===== src/rtl/gpio_irq_pkg.sv =====
// Shared register offsets and field positions for the GPIO interrupt aggregator.
// Pure definitions: no latency or backpressure of its own.
package gpio_irq_pkg;
  localparam logic [7:0] ADDR_PENDING    = 8'h00;
  localparam logic [7:0] ADDR_ENABLE     = 8'h04;
  localparam logic [7:0] ADDR_RAW        = 8'h08;
  localparam logic [7:0] ADDR_ACTIVE     = 8'h0C;
  localparam logic [7:0] ADDR_CLAIM      = 8'h10;
  localparam int         CLAIM_VALID_BIT = 31;
endpackage


===== src/rtl/gpio_irq_prio_enc.sv =====
// Lowest-index-first priority encoder over the active interrupt vector.
// Purely combinational; no backpressure.
module gpio_irq_prio_enc #(
  parameter int NUM_IN = 16,
  parameter int ID_W   = 5
) (
  input  logic [NUM_IN-1:0] vec_i,
  output logic [ID_W-1:0]   id_o,
  output logic              any_o
);

  always_comb begin
    id_o  = '0;
    any_o = |vec_i;
    // Walk downwards so the lowest set index is the last one written.
    for (int i = NUM_IN - 1; i >= 0; i--) begin
      if (vec_i[i]) id_o = ID_W'(i);
    end
  end

endmodule


===== src/rtl/gpio_irq_aggregator.sv =====
// Rising-edge capture of GPIO interrupt lines into PENDING, masked by ENABLE, ORed into a registered IRQ.
// PENDING sets one edge after INT_IN rises, IRQ one edge later; zero-wait APB3 slave, PREADY tied high.
module gpio_irq_aggregator
  import gpio_irq_pkg::*;
#(
  parameter int NUM_IN = 16,
  parameter int ID_W   = 5
) (
  input  logic              PCLK,
  input  logic              PRESET,
  input  logic [NUM_IN-1:0] INT_IN,
  input  logic [7:0]        PADDR,
  input  logic              PSEL,
  input  logic              PENABLE,
  input  logic              PWRITE,
  input  logic [31:0]       PWDATA,
  output logic [31:0]       PRDATA,
  output logic              PREADY,
  output logic              PSLVERR,
  output logic              IRQ
);

  logic [NUM_IN-1:0] int_q, pending_q, pending_d, enable_q, enable_d;
  logic              irq_q;
  logic [NUM_IN-1:0] rise, active, clr_w1c, clr_claim;
  logic [ID_W-1:0]   claim_id;
  logic              claim_any;
  logic              access, wr, rd;
  logic [7:0]        addr;
  logic              unused_bits;

  assign addr        = {PADDR[7:2], 2'b00};
  assign access      = PSEL & PENABLE;
  assign wr          = access & PWRITE;
  assign rd          = access & ~PWRITE;
  assign rise        = INT_IN & ~int_q;
  assign active      = pending_q & enable_q;
  assign unused_bits = ^{PADDR[1:0], PWDATA[31:NUM_IN]};

  gpio_irq_prio_enc #(
    .NUM_IN(NUM_IN),
    .ID_W  (ID_W)
  ) u_prio_enc (
    .vec_i(active),
    .id_o (claim_id),
    .any_o(claim_any)
  );

  always_comb begin
    clr_w1c   = '0;
    clr_claim = '0;
    if (wr && addr == ADDR_PENDING) clr_w1c = PWDATA[NUM_IN-1:0];
    if (rd && addr == ADDR_CLAIM && claim_any) clr_claim = NUM_IN'(1) << claim_id;
    // A new edge on the same cycle as a clear keeps the bit set.
    pending_d = (pending_q & ~(clr_w1c | clr_claim)) | rise;
    enable_d  = (wr && addr == ADDR_ENABLE) ? PWDATA[NUM_IN-1:0] : enable_q;
  end

  always_comb begin
    PRDATA  = '0;
    PSLVERR = 1'b0;
    if (access) begin
      case (addr)
        ADDR_PENDING: PRDATA[NUM_IN-1:0] = pending_q;
        ADDR_ENABLE:  PRDATA[NUM_IN-1:0] = enable_q;
        ADDR_RAW:     PRDATA[NUM_IN-1:0] = INT_IN;
        ADDR_ACTIVE:  PRDATA[NUM_IN-1:0] = active;
        ADDR_CLAIM: begin
          PRDATA[CLAIM_VALID_BIT] = claim_any;
          PRDATA[ID_W-1:0]        = claim_any ? claim_id : '0;
        end
        default:      PSLVERR = 1'b1;
      endcase
    end
  end

  always_ff @(posedge PCLK) begin
    if (PRESET) begin
      int_q     <= '0;
      pending_q <= '0;
      enable_q  <= '0;
      irq_q     <= 1'b0;
    end else begin
      int_q     <= INT_IN;
      pending_q <= pending_d;
      enable_q  <= enable_d;
      irq_q     <= |active;
    end
  end

  assign PREADY = 1'b1;
  assign IRQ    = irq_q;

endmodule

===== config.mk =====
export PLATFORM = ihp-sg13g2
export DESIGN_NAME = gpio_irq_aggregator
export DESIGN_NICKNAME = d
export VERILOG_FILES = /design/src/rtl/gpio_irq_pkg.sv /design/src/rtl/gpio_irq_prio_enc.sv /design/src/rtl/gpio_irq_aggregator.sv
export SDC_FILE = /design/constraint.sdc
export NUM_CORES = 1
export LEC_CHECK = 0
export ABC_AREA = 0
export ABC_CLOCK_PERIOD_IN_PS = 4000
export BUFFER_PORTS_ARGS = -buffer_cell sg13g2_buf_1
export CAP_MARGIN = 5
export CORE_ASPECT_RATIO = 0.6
export CORE_MARGIN = 18
export CORE_UTILIZATION = 45
export CTS_CLUSTER_DIAMETER = 100
export DETAILED_ROUTE_END_ITERATION = 8
export PLACE_DENSITY = 0.69
export SLEW_MARGIN = 20
export SYNTH_ARGS = -nofsm -noshare
export SYNTH_HDL_FRONTEND = slang
export SYNTH_HIERARCHICAL = 1
export SYNTH_SLANG_ARGS = --single-unit

===== constraint.sdc =====
create_clock -name PCLK -period 4 [get_ports PCLK]
set_clock_uncertainty 0.1 [all_clocks]
set_input_delay 0 -clock PCLK [delete_from_list [all_inputs] [get_ports PCLK]]
set_output_delay 0 -clock PCLK [all_outputs]
set_load 0.01 [all_outputs]

Word-level counts from Yosys, hierarchy flattened
Index checks and enable logic that the tools add are counted.
Storage, ports and cells
  flip-flop bits (word level): 49
  bits in latches: 0
  bits in writable memories: 0
  bits in read-only memories: 0
  output and inout port bits: 35
  word-level logic and storage cells: 53
  memories kept: 0
Operators by class
  add/sub/neg operators: 0
  multiply operators: 0
  divide/modulo/power cells: 0
  order comparisons: 0
  eq/ne operators: 4
  shifts and indexed selects: 1
  multiplexer cells: 26
  bitwise gates (word level): 11
  reduce and logical (&&, ||, !) cells: 7
Operators with widths (count)
  $mux 4: 16
  $and 16x16->16: 3
  $mux 16: 3
  $pmux 11 s4: 1
  $not 16->16: 2
  $or 16x16->16: 2
  $pmux 5 s5: 1
  $reduce_or 16->1: 1
  $shl 1x5->16 const A: 1
  $eq 6x2->1 const B: 2
  $logic_not 8->1: 1
  $eq 6x1->1 const B: 1
  $eq 6x3->1 const B: 1
  $mux 5: 1
  $reduce_or 5->1: 1
  $logic_and 1x1->1: 4
  $mux 1: 4
  $and 1x1->1: 3
  $not 1->1: 1

Depth between registers and ports, before layout
Gate-level depths: netlist (run 1).
  depth in word-level cells: 23
  depth in mapped cells: 10

Modules after synthesis
The synthesis (run 1) kept the hierarchy.
By module, submodules not included
  gpio_irq_aggregator: instances 1, cells each 362, area each 5288.7 µm²
  gpio_irq_prio_enc: instances 1, cells each 37, area each 357.4 µm²

Worst setup path before layout (run 1)
No wires, ideal clock.
  path type: register to register
  start point: reg pending_q[5]
  end point: reg pending_q[1]
  library setup time: 119 ps
  arrival time: 1301 ps
  data required time: 3781 ps
  setup slack: 2480 ps
  cell stages (with the launch flop): 9
  buffers on the path: 0
  path through: dfrbpq_1 -> and2_1 -> nor4_2 -> o21ai_1 -> and2_1 -> or4_1 -> nor4_1 -> nand3_1 -> a21o_1
Between the ends
  word-level cells in the longest chain between the ends: 13
Ends and longest elaborated chain
  start: declaration: RTL line gpio_irq_aggregator.sv:23  | logic [NUM_IN-1:0] int_q, pending_q, pending_d, enable_q, enable_d;
  start signal: assignment: RTL line gpio_irq_aggregator.sv:85  | pending_q <= pending_d;
  $and 16x16->16: RTL line gpio_irq_aggregator.sv:37  | assign active = pending_q & enable_q;
  named net active[5]: RTL line gpio_irq_aggregator.sv:25  | logic [NUM_IN-1:0] rise, active, clr_w1c, clr_claim;
  $mux 4 (6 in a row): RTL line gpio_irq_prio_enc.sv:17  | if (vec_i[i]) id_o = ID_W'(i);
  named net claim_id[2]: RTL line gpio_irq_aggregator.sv:26  | logic [ID_W-1:0] claim_id;
  $shl 1x5->16: RTL line gpio_irq_aggregator.sv:53  | if (rd && addr == ADDR_CLAIM && claim_any) clr_claim = NUM_IN'(1) << claim_id;
  $mux 16: RTL line gpio_irq_aggregator.sv:53
  $or 16x16->16: RTL line gpio_irq_aggregator.sv:55  | pending_d = (pending_q & ~(clr_w1c | clr_claim)) | rise;
  $not 16->16: RTL line gpio_irq_aggregator.sv:55
  $and 16x16->16: RTL line gpio_irq_aggregator.sv:55
  $or 16x16->16: RTL line gpio_irq_aggregator.sv:55
The timed path passes the listed nets, and every way through them passes these cells.
A chain may end at the register's enable or synchronous reset.

Worst setup path after layout (run 1)
  start point: reg pending_q[4]
  end point: reg pending_q[9]
Between the ends
  word-level cells in the longest chain between the ends: 12
Ends and longest elaborated chain (RTL line)
  $and 16x16->16: gpio_irq_aggregator.sv:37
  named net active[4]: gpio_irq_aggregator.sv:25
  $mux 4 (5 in a row): gpio_irq_prio_enc.sv:17
  named net claim_id[2]: gpio_irq_aggregator.sv:26
  $shl 1x5->16: gpio_irq_aggregator.sv:53
  $mux 16: gpio_irq_aggregator.sv:53
  $or 16x16->16: gpio_irq_aggregator.sv:55
  $not 16->16: gpio_irq_aggregator.sv:55
  $and 16x16->16: gpio_irq_aggregator.sv:55
  $or 16x16->16: gpio_irq_aggregator.sv:55
The timed path passes the listed nets, and every way through them passes these cells.

==> results.md, run 1 <==
- The flow ran to the end, and the final reports show no timing, DRC or antenna violations.
- Fill cells in the final layout number 664.
- The Metal3 routing resource usage after global routing is 15.16%.
- The kind of start point of the critical path is a register.
- The routed length on Metal3 is 6984 um.
- The number of pins exceeding their max-slew limit in the final report is 0.
- The routed design has 13890 um of wire.
- Once the clock tree was built, the resizer swapped 0 gates to a different size.
- The last weighted congestion value of the routability-driven placer is 0.4964.
- The number of buffers inserted during clock tree synthesis is 9.
- The critical path contains buffers and inverters numbering 0 combined.
- For this block, wires on Metal2 add up to 6531 um.
- Of the cells placed in the final design, the portion with a size suffix greater than 1 is 3.014%.
- The peak ir drop on the vdd network is 0.001871 V.
- The mean post-synth cell area is 14.15 um^2.
- The floorplan has 22 rows.
- For the pin with the worst max-slew slack, the measured transition is 0.4757 ns.
- Sequential cells were found to cover 42.52% of the synthesized design area.
- The cell depth of the worst min-delay path is 3.
- The clock latency reported for the late side of the worst-skew pair is 0.18 ns.
- The total die area is 22170 um^2.
- The register-to-register setup slack is 1.99 ns.
- The area share of the largest cell type after synthesis is 42.52%.
- Traced cell by cell, the critical path runs through and2_1 -> nor4_2 -> o21ai_1 -> and2_1 -> or4_1 -> nor4_1 -> nand3_1 -> a21o_1.
- The root buffer cell chosen for the clock tree is buf_8.
- The count of boundary I/O pins is 96.
- The synthesized design spends more area on one cell type than any other, namely dfrbpq_1.
- The number of synthesized register bits is 49.
- The slowest stage of the critical path belongs to the cell nor4_1.
- The area of the core is 11980 um^2.
- The endpoint with the worst hold slack is pending_q[8].
- The leakage power is 0.3289 uW.
- The number of nets in the layout is 620.
- The first routing iteration left 277 violations.
- The critical path arrival is 1.98 ns.
- The number of antenna cells inserted is 0.
- The combined global-route utilization of all metal layers is 8.530%.
- The post-DP HPWL is 11090 um.
- The H-tree depth is 3.
- The worst hold path begins at PRESET.
- The first global-routing pass estimated 21910 um of wire.
- The Metal4 layer usage reported by global route is 0.1008%.
- The main flop type after synthesis is dfrbpq_1.
- The category of cells accounting for the largest share of critical-path delay is simple AND/OR/NAND/NOR gates.
- The number of buffers inserted by hold repair at cts is 37.
- The number of buffers inserted by post-CTS setup repair is 0.
- The most numerous cell in the Yosys netlist is nor2b_1.
- The final hold violation count is 0.
- The maximum fanout along the worst path is 8.
- Setup violations remaining at the end of the flow were counted as 0.
- The max-capacitance violation count is 0.
- The remaining antenna violation count after routing is 0.
- The CTS sink count is 49.
- The number of buffers between clock root and the deepest sink is 2.
- The distinct cell type count of the synthesized netlist is 32.
- The min-delay analysis places its worst path in the category primary input to register.
- The mean number of vias per cell is 5.553.
- The clock tree from TritonCTS is built.
- The first-pass iteration count of the detailed router is 4.
- In this run the vertical extent of the chip is 122.8 um.
- The setup slack of the critical path after layout is 1.987 ns.
- Entering global routing, the biggest net connects 9 pins.
- The flow inserted 0 tap cells.
- Summing over every cut layer, the via total after detailed routing is 3132.
- At the worst endpoint, the required time is 3.96 ns.
- From synthesis to final layout, the design area changed by 28.86%.
- Ranked by instance count, the synthesized netlist is headed by 51 x nor2b_1, 49 x dfrbpq_1, 37 x nand2_1, 34 x a21oi_1, 32 x buf_1.
- Dividing the detail-routed wire length by the instance count gives 24.63 um.
- The worst register-to-register path has a depth of 8.
- The final sum of negative setup slack is 0 ns.
- The clock transition at the registers of the reported paths is 0.03 ns.
- Setup repair after global routing left no endpoint under its margin.
- The critical path's most frequent cell is and2_1.
- In the finished design, the share of the clock period the worst path needs comes to 50.31%.
- The cell area that synthesis handed to floorplanning was 5646 um^2.
- The number of instances in the synthesized netlist is 399.
- The initial antenna violation count is 0.
- The worst setup path is captured at a register.
- The initial standard-cell utilization of the core is 47.15%.
- The warning count from the yosys run is 4.
- The DRC violations left is 0.
- The minimum setup slack after placement is 1.979 ns.
- The classification of the worst setup path is register to register.
- The layer with the highest usage after global routing is Metal2.
- Measured along the x axis, the die boundary spans 180.6 um.
- The number of max-fanout violations in the final report is 0.
- The relative max-transition margin is 81.03%.
- The global route total overflow is 0.
- The maximum clock rate is 0.4969 GHz.
- The worst flop-to-flop path endpoint is pending_q[9].
- The count of input and output buffers is 61.
- By area the synthesized netlist is led by dfrbpq_1 43%, nor2b_1 8.2%, a21oi_1 5.5%, nand2_1 4.8%, a21o_1 4.5%.
- In this design, the stage delay of the slowest critical-path cell is 0.38 ns.
- The total Metal4 wirelength after detailed routing is 377 um.
- In the global route stage, Metal2 resource usage came out at 19.31%.
- The register area is 2400 um^2.
- In this run the critical register-to-register path is launched from pending_q[4].
- The post-route minimum period is 2.013 ns.
- The multi-input combinational cells in the finished layout cover a total of 2879 um^2.
- The number of global-route vias before repair is 3323.
- For this design the ratio of total power to cell area is 151.8 nW/um^2.
## area by class of cell
cell class                      instances  share of cell area [%]
Multi-Input combinational cell        303                   39.58
Clock buffer                            9                   2.918
Tie cell                               66                   6.584
Sequential cell                        49                   32.99
Clock inverter                          7                  0.5237
Timing Repair Buffer                  123                   16.88
Inverter                                7                  0.5237
## stage by stage
| stage | utilization, % | cell area [um^2] | cells | total power [uW] | hold slack (ns) |
|---|---|---|---|---|---|
| 4_1_cts | 60.76 | 7276 | 564 | 1110 | 0.06894 |
| 2_1_floorplan | - | 6104 | 462 | 758.0 | -0.002416 |
| 6_report | 60.76 | 7276 | 564 | 1104 | 0.09651 |
| 5_1_grt | 60.76 | 7276 | 564 | 1143 | 0.1150 |
| 3_5_place_dp | 53.62 | 6421 | 511 | 785.3 | 0.07167 |
| 3_3_place_gp | 53.62 | 6421 | 511 | 782.8 | 0.07203 |
## metal layers
| layer | vias up | share of wire, % |
|---|---|---|
| Metal4 | 0 | 2.7 |
| Metal5 | - | 0 |
| Metal2 | 1400 | 47 |
| Metal1 | 1653 | - |
| Metal3 | 79 | 50 |
## worst max-delay path by stage
| stage | start | to | slack, ns | cells past startpoint |
|---|---|---|---|---|
| after floorplan | pending_q[5] | pending_q[1] | 2.48 | 8 |
| after global placement | pending_q[4] | pending_q[9] | 2.01 | 8 |
| after detailed placement | pending_q[4] | pending_q[9] | 1.98 | 8 |
| after CTS | pending_q[4] | pending_q[9] | 1.97 | 8 |
| after global routing | pending_q[4] | pending_q[9] | 1.82 | 8 |
| final | pending_q[4] | pending_q[9] | 1.99 | 8 |
## cell usage in the layout (no fill, tap or decap)
master and n:
or3_1 1, nor2b_2 1, nor2_2 3, xor2_1 1
dfrbpq_1 49, nand3b_1 2, nand2b_1 18, mux2_1 1
a22oi_1 8, a221oi_1 2, nor4_2 3, nor3_1 21
and4_1 1, buf_1 86, nand4_1 9, dlygate4sd3_1 37
a21o_1 20, nor2b_1 51, buf_8 9, or4_1 1
nor3_2 1, tiehi 50, nor2_1 23, o21ai_1 9
a21oi_1 34, nand3_1 11, and2_1 23, nor4_1 19
nand2_1 37, or2_1 3, tielo 16, inv_1 14
## worst reg2reg max path, delay by kind of cell (launching register included)
| family | cells | stage delay (ns) |
|---|---|---|
| AOI/OAI and AO/OA | 2 | 0.24 |
| and+or+nand+nor | 6 | 1.33 |
| DFF | 1 | 0.23 |
## where the power goes
group	internal, uW	total, uW	switching, uW
combinational	53.4	103	49.6
clock	171	302	130
sequential	687	700	12.9
total	911	1100	193
## flip-flops by register name, summed over array words and instances, names as in the netlist
name / cells
enable_q: 16
int_q: 16
pending_q: 16
IRQ: 1
## kinds of logic (layout without fill, tap and decap cells)
group,Yosys count,in the layout,share of synthesized area (%)
other,3,66,0.3856
and+or+nand+nor,228,228,36.96
buffers and inverters,44,146,6.106
muxes,1,1,0.3214
xor gates and xnor gates,1,1,0.2571
DFF,49,49,42.52
AOI/OAI and AO/OA,73,73,13.46
No activity file was read; power rests on OpenSTA's default activity.
==> run 2, diff against run 1 <==
Settings changed: ABC_AREA 0 to 1, ABC_CLOCK_PERIOD_IN_PS 4000 to 1620, PLACE_DENSITY 0.69 to 0.71.
Clock period 4 ns to 1.62 ns, I/O delays scaled along.
==> results.md, run 2 <==
- Status: complete, but fails checks (was finished, final reports clean).
- The final reports fail on setup timing.
- The most numerous cell in the Yosys netlist was nand2_1 (was nor2b_1).
- Largest cells by area after synthesis: dfrbpq_1 40%, nand2_1 11%, nor2_1 9.1%, a21oi_1 5.9%, nand4_1 4.8% (was dfrbpq_1 43%, nor2b_1 8.2%, a21oi_1 5.5%, nand2_1 4.8%, a21o_1 4.5%).
- The total number of tap cells came to 0 (unchanged).
- The required time reported for the critical path endpoint came to 1.59 ns (was 3.96 ns).
- The power per cell area is 335.0 nW/um^2 (was 151.8 nW/um^2).
- The count of input and output buffers is 61 (unchanged).
- The setup slack of the critical path after layout is -0.07643 ns (was 1.987 ns).
- The number of synthesized register bits is 49 (unchanged).
- The layout filler cell count is 711 (was 664).
- The classification of the worst setup path is register to register (unchanged).
- The die width is 184.5 um (was 180.6 um).
- The xor and xnor area share after synthesis is 0% (was 0.2571%).
- The area added between synthesis and finish was 36.20% (was 28.86%).
- The area of the core is 12850 um^2 (was 11980 um^2).
- The mean number of vias per cell came to 5.433 (was 5.553).
- The minimum setup slack after placement is -0.1007 ns (was 1.979 ns).
- The distinct cell type count of the synthesized netlist was 25 (was 32).
- The max-capacitance violation count is 0 (unchanged).
- The transition time at the pin with the least slew margin was 0.3310 ns (was 0.4757 ns).
- The maximum number of pins on one net before global-route repair is 9 (unchanged).
- The global route total overflow is 0 (unchanged).
- The number of global-route vias before repair is 3806 (was 3323).
- The number of buffers inserted during clock tree synthesis came to 9 (unchanged).
- The kind of path behind the tightest hold check is primary input to register (unchanged).
- The leakage power is 0.3345 uW (was 0.3289 uW).
- The number of vias in the routed layout is 3765 (was 3132).
- The remaining antenna violation count after routing was 0 (unchanged).
- The register-to-register setup slack is -0.08 ns (was 1.99 ns).
- The peak ir drop on the vdd network came to 0.007118 V (was 0.001871 V).
- The endpoint with the worst hold slack is pending_q[9] (was pending_q[8]).
- The last weighted congestion value of the routability-driven placer is 0.4979 (was 0.4964).
- The count of boundary I/O pins is 96 (unchanged).
- The wire length of the first global-routing pass is 25020 um (was 21910 um).
- The endpoint kind of the worst setup timing path is a register (unchanged).
- The largest stage delay on the critical path is 0.20 ns (was 0.38 ns).
- The main combinational cell family by area after synthesis was simple AND/OR/NAND/NOR gates (unchanged).
- The total power of the final layout is 2717 uW (was 1104 uW).
- The share of the yosys chip area belonging to registers is 40.31% (was 42.52%).
- The warning count from the yosys run is 4 (unchanged).
- The post-DP HPWL is 12730 um (was 11090 um).
- The area fraction in and, or, nand and nor cells after synthesis came to 40.92% (was 36.96%).
- The DRC marker count from the first detailed-route iteration is 246 (was 277).
- The kind of start point of the critical path is a register (unchanged).
- The vertical die dimension is 125.1 um (was 122.8 um).
- Highest-count cells in the layout ignoring fill and taps: 130 x buf_1, 87 x nand2_1, 72 x nor2_1 (was 86 x buf_1, 51 x nor2b_1, 50 x tiehi).
- The biggest area consumer among synthesized cells was dfrbpq_1 (unchanged).
- The most common cell after layout, fill and taps aside is buf_1 (unchanged).
- The root buffer cell is buf_8 (unchanged).
- The relative max-transition margin is 86.80% (was 81.03%).
- The startpoint of the lowest-slack register-to-register path was enable_q[10] (was pending_q[4]).
- The final sum of negative setup slack was -0.3716 ns (was 0 ns).
- The CTS sink count is 49 (unchanged).
- The clock latency reported for the late side of the worst-skew pair came to 0.18 ns (about the same).
- The cell area after synthesis came to 5955 um^2 (was 5646 um^2).
- The proportion of synthesized area in mux cells is 0% (was 0.3214%).
- The number of max-fanout violations in the final report came to 0 (unchanged).
- The initial antenna violation count is 0 (unchanged).
- The share of the synthesized area in compound gates (AO/OA/AOI/OAI) came to 9.107% (was 13.46%).
- The initial standard-cell utilization of the core is 46.33% (was 47.15%).
- RSZ-0062 raised after global routing: yes (was no).
- The post-route clock period utilization is 104.7% (was 50.31%).
- The slowest stage cell on the critical path was dfrbpq_1 (was nor4_1).
- The number of instances in the synthesized netlist was 476 (was 399).
- The clock transition at the registers of the reported paths was 0.03 ns (about the same).
- The category of cells accounting for the largest share of critical-path delay is simple AND/OR/NAND/NOR gates (unchanged).
- The combined global-route utilization of all metal layers is 9.586% (was 8.530%).
- The mean post-synth cell area is 12.51 um^2 (was 14.15 um^2).
- The final hold violation count came to 0 (unchanged).
- The maximum clock rate came to 0.5895 GHz (was 0.4969 GHz).
- The area of the multi-input gates is 3092 um^2 (was 2879 um^2).
- The maximum fanout along the worst path came to 5 (was 8).
- The share of cells above drive strength 1 came to 11.54% (was 3.014%).
- The clock tree from TritonCTS is built (unchanged).
- The number of pins exceeding their max-slew limit in the final report was 0 (unchanged).
- The worst reg2reg path depth is 15 (was 8).
- The area share of the largest cell type after synthesis is 40.31% (was 42.52%).
- Top flop regs: enable_q: 16 flops, int_q: 16 flops, pending_q: 16 flops (unchanged).
- The number of nets in the layout is 749 (was 620).
- The total wirelength of the detailed-routed design is 16030 um (was 13890 um).
- The post-route minimum period came to 1.696 ns (was 2.013 ns).
- The number of buffers between clock root and the deepest sink was 2 (unchanged).
- The origin of the worst min-delay path is PRESET (unchanged).
- The number of antenna cells inserted is 0 (unchanged).
- The first-pass iteration count of the detailed router is 4 (unchanged).
- The post-detailed-route wirelength per cell is 23.14 um (was 24.63 um).
- The critical path arrival is 1.66 ns (was 1.98 ns).
- The register area is 2408 um^2 (was 2400 um^2).
- The number of rows in the core area is 23 (was 22).
- The DRC violations left is 0 (unchanged).
- The H-tree depth is 3 (unchanged).
- The number of endpoints failing setup at the final stage is 10 (was 0).
- Cell-by-cell trace of the critical path: nand2_1 -> inv_1 -> nor2_1 -> o21ai_1 -> nand3_1 -> nand3_1 -> nand3_1 -> a21oi_2 -> buf_2 -> buf_8 -> nor3_2 -> buf_1 -> nand4_1 -> nand2_1 -> nand2_1 (was and2_1 -> nor4_2 -> o21ai_1 -> and2_1 -> or4_1 -> nor4_1 -> nand3_1 -> a21o_1).
- The cell depth of the worst min-delay path is 4 (was 3).
- The worst flop-to-flop path endpoint is pending_q[0] (was pending_q[9]).
- Top cells by instance count after synthesis: 91 x nand2_1, 75 x nor2_1, 49 x dfrbpq_1, 43 x inv_1, 39 x a21oi_1 (was 51 x nor2b_1, 49 x dfrbpq_1, 37 x nand2_1, 34 x a21oi_1, 32 x buf_1).
- The buffering stage count on the worst path with inverters included was 4 (was 0).
- The main flop type after synthesis is dfrbpq_1 (unchanged).
- The total die area is 23080 um^2 (was 22170 um^2).
==> run 2: changes by cell type after synthesis, sizes merged, moves of 19 or more <==
cell and change:
a21o -20, and2 -23, inv +42, nand2 +69, nor2 +50, nor2b -37, nor4 -19
==> run 2: layout make-up <==
class | count | share of cell area, %
inverters | 49 | 3.758
clock inverters | 7 | 0.4698
repair buffers | 171 | 19.44
flip-flops and latches | 49 | 29.69
multi-input cells | 342 | 38.12
clock buffers | 9 | 2.617
tie cells | 66 | 5.906
==> run 2: how the worst max path moves through the flow <==
stage	slack [ns]	startpoint	depth (start not counted)	end
floorplan	0.11	pending_q[15]	21	pending_q[1]
global placement	-0.04	pending_q[15]	21	pending_q[13]
detailed placement	-0.10	pending_q[15]	21	pending_q[1]
CTS	-0.03	pending_q[14]	22	pending_q[8]
global route	-0.18	enable_q[14]	22	pending_q[14]
finish	-0.08	enable_q[10]	15	pending_q[0]
==> run 2: what timing repair did <==
item                                    CTS  global route
pin swaps                                18            23
endpoints found under the hold margin    48             0
hold buffers                             34             0
gates resized for setup                  20            18
endpoints found under the setup margin   16            21
setup buffers                             5             4
==> run 2: worst reg2reg max path, stage delays in order (launching register included) <==
cell	delay (ns)
dfrbpq_1	0.20
nand2_1	0.08
inv_1	0.05
nor2_1	0.12
o21ai_1	0.09
nand3_1	0.06
nand3_1	0.07
nand3_1	0.06
a21oi_2	0.09
buf_2	0.11
buf_8	0.08
nor3_2	0.12
buf_1	0.10
nand4_1	0.13
nand2_1	0.06
nand2_1	0.04
==> run 2: kinds of logic (layout without fill, tap and decap cells) <==
| group | after synthesis | in the layout |
|---|---|---|
| AND/OR/NAND/NOR | 284 | 284 |
| buffers and inverters | 82 | 236 |
| AO/OA/AOI/OAI | 58 | 58 |
| flip-flops | 49 | 49 |
| other | 3 | 66 |
==> run 2: report_power, final <==
part	switching [uW]	internal, uW
logic	129	109
registers	21.4	1700
clock network	337	422
total	487	2230
==> run 2: routing by layer <==
metal | part of all wire [%] | track usage (%) | wire length [um]
Metal4 | 5.7 | 0.4897 | 907
Metal5 | 0.15 | 0 | 24
Metal2 | 47 | 22.15 | 7562
Metal3 | 47 | 16.36 | 7538
==> run 2: per-stage QoR <==
stage	std cells	util [%]	hold WS, ns	instance area (um^2)
6_report	693	63.10	0.02914	8110
5_1_grt	693	63.10	0.06916	8110
4_1_cts	689	62.25	0.01612	8002
3_5_place_dp	634	55.08	0.07769	7080
3_3_place_gp	634	55.08	0.07587	7080
2_1_floorplan	539	-	-0.0001765	6412
==> run 3, diff against run 2 <==
Settings changed: PLACE_DENSITY 0.71 to 0.73, SLEW_MARGIN 20 to not set.
==> results.md, run 3 (same netlist as run 2, synthesis figures left out) <==
- The count of input and output buffers is 61 (unchanged).
- The layout filler cell count is 716 (was 711).
- The number of buffers between clock root and the deepest sink is 2 (unchanged).
- The total wirelength of the detailed-routed design was 15360 um (was 16030 um).
- The initial standard-cell utilization of the core is 46.33% (unchanged).
- The post-route minimum period was 1.666 ns (was 1.696 ns).
- The first-pass iteration count of the detailed router is 4 (unchanged).
- The max-capacitance violation count came to 0 (unchanged).
- The number of nets in the layout came to 737 (was 749).
- The final hold violation count is 0 (unchanged).
- The share of cells above drive strength 1 is 10.43% (was 11.54%).
- Top flop regs: enable_q: 16 flops, int_q: 16 flops, pending_q: 16 flops (unchanged).
- The total Metal4 wirelength after detailed routing was 609 um (was 907 um).
- RSZ-0062 raised after global routing: yes (unchanged).
- The post-route clock period utilization is 102.9% (was 104.7%).
- Status: complete, but fails checks (unchanged).
- The classification of the worst setup path is register to output pin (was register to register).
- The post-detailed-route wirelength per cell is 22.56 um (was 23.14 um).
- The clock tree from TritonCTS is built (unchanged).
- The register-to-register setup slack is -0.04 ns (was -0.08 ns).
- The maximum number of pins on one net before global-route repair came to 9 (unchanged).
- The maximum clock rate came to 0.6002 GHz (was 0.5895 GHz).
- The endpoint kind of the worst setup timing path is an output pin (was register).
- Highest-count cells in the layout ignoring fill and taps: 122 x buf_1, 88 x nand2_1, 74 x nor2_1 (was 130 x buf_1, 87 x nand2_1, 72 x nor2_1).
- The area of the multi-input gates is 3063 um^2 (was 3092 um^2).
- The combined global-route utilization of all metal layers is 9.089% (was 9.586%).
- The kind of start point of the critical path is a register (unchanged).
- The DRC violations left is 0 (unchanged).
- The number of buffers inserted during clock tree synthesis is 9 (unchanged).
- The count of boundary I/O pins is 96 (unchanged).
- The post-DP HPWL is 12270 um (was 12730 um).
- Violated checks: setup timing (unchanged).
- The number of antenna cells inserted was 0 (unchanged).
- The setup slack of the critical path after layout was -0.04620 ns (was -0.07643 ns).
- The mean number of vias per cell is 5.370 (was 5.433).
- The wire length of the first global-routing pass was 23950 um (was 25020 um).
- The number of endpoints failing setup at the final stage is 6 (was 10).
- The maximum fanout along the worst path is 4 (was 5).
- The number of max-fanout violations in the final report is 0 (unchanged).
- The remaining antenna violation count after routing is 0 (unchanged).
- The routed length on Metal3 is 7331 um (was 7538 um).
- The last weighted congestion value of the routability-driven placer is 0.4926 (was 0.4979).
- The number of vias in the routed layout is 3657 (was 3765).
- The register area is 2404 um^2 (was 2408 um^2).
- The hold slack was 0.01338 ns (was 0.02914 ns).
- The clock latency reported for the late side of the worst-skew pair was 0.18 ns (about the same).
- The root buffer cell was buf_8 (unchanged).
- The area of the core was 12850 um^2 (unchanged).
- The most common cell after layout, fill and taps aside is buf_1 (unchanged).
- The relative max-transition margin was 86.06% (was 86.80%).
- The critical path arrival was 1.57 ns (was 1.66 ns).
- The peak ir drop on the vdd network came to 0.003551 V (was 0.007118 V).
- The minimum setup slack after placement was -0.08892 ns (was -0.1007 ns).
- The vertical die dimension is 125.1 um (unchanged).
- The initial antenna violation count came to 0 (unchanged).
- The post-route Metal2 wirelength is 7394 um (was 7562 um).
- The power per cell area is 338.9 nW/um^2 (was 335.0 nW/um^2).
- The clock transition at the registers of the reported paths was 0.03 ns (about the same).
- The number of global-route vias before repair was 3730 (was 3806).
- The number of rows in the core area came to 23 (unchanged).
- The share of the core filled with cells is 62.00% (was 63.10%).
- The H-tree depth was 3 (unchanged).
- The die width is 184.5 um (unchanged).
- The global route total overflow is 0 (unchanged).
- The total die area is 23080 um^2 (unchanged).
- The kind of path behind the tightest hold check is primary input to register (unchanged).
- The area added between synthesis and finish is 33.82% (was 36.20%).
- The CTS sink count came to 49 (unchanged).
- The DRC marker count from the first detailed-route iteration was 232 (was 246).
- The number of pins exceeding their max-slew limit in the final report is 0 (unchanged).
- The total number of tap cells was 0 (unchanged).
- The required time reported for the critical path endpoint came to 1.52 ns (was 1.59 ns).
- The final sum of negative setup slack is -0.2035 ns (was -0.3716 ns).
- The leakage power came to 0.3417 uW (was 0.3345 uW).
- The transition time at the pin with the least slew margin is 0.3496 ns (was 0.3310 ns).
-- run 3: repair_timing --
item | 4_1_cts | 5_1_grt
setup endpoints to repair | 14 | 20
setup buffers | 2 | 4
hold buffers | 32 | 0
gates resized for setup | 19 | 13
pin swaps | 10 | 14
hold endpoints to repair | 48 | 0
-- run 3: final timing paths --
check	start	end	cells past startpoint
setup / recovery	pending_q[14]	PRDATA[0]	22
hold / removal	PRESET	enable_q[9]	2
setup reg to reg	pending_q[14]	pending_q[9]	23
hold reg to reg	int_q[7]	pending_q[7]	2
-- run 3: cell type report --
| cell class | instances | area share, % |
|---|---|---|
| multi-input combinational | 342 | 38.43 |
| inverter | 49 | 3.871 |
| clock inverter | 7 | 0.4781 |
| tie | 66 | 6.011 |
| clock buffer | 9 | 2.664 |
| timing repair buffer | 159 | 18.37 |
| sequential | 49 | 30.17 |
-- run 3: per-stage QoR --
stage / instances / cell area [um^2] / power [uW]
2_1_floorplan: 539 / 6412 / 1836
3_3_place_gp: 627 / 7025 / 1902
3_5_place_dp: 627 / 7025 / 1905
4_1_cts: 677 / 7893 / 2711
5_1_grt: 681 / 7969 / 2795
6_report: 681 / 7969 / 2701
-- run 3: critical path: stages, from the launching register on --
cell      delay (ns)
dfrbpq_1        0.18
nand2_2         0.04
inv_2           0.04
inv_4           0.02
nand2_2         0.05
nand2_2         0.03
nand2_2         0.04
nand2_2         0.03
nand2_2         0.05
nand2_2         0.03
nand2_2         0.04
nand2_2         0.03
nand2_2         0.05
nand2_2         0.03
nand2_2         0.04
nand2_2         0.03
nand2_2         0.04
a21oi_2         0.13
buf_2           0.13
buf_2           0.08
a22oi_1         0.07
a21oi_1         0.09
buf_2           0.10
-- run 3: layer usage --
metal | vias up | GRT usage, % | part of all wire, %
Metal5 | - | 0 | 0.16
Metal4 | 3 | 0 | 4.0
Metal3 | 129 | 16.03 | 48
Metal2 | 1622 | 20.80 | 48
Metal1 | 1903 | - | -
-- run 3: power by group --
part / switching, uW / internal [uW]
registers: 22.4 / 1700
clock network: 330 / 422
logic: 125 / 104
total: 477 / 2220
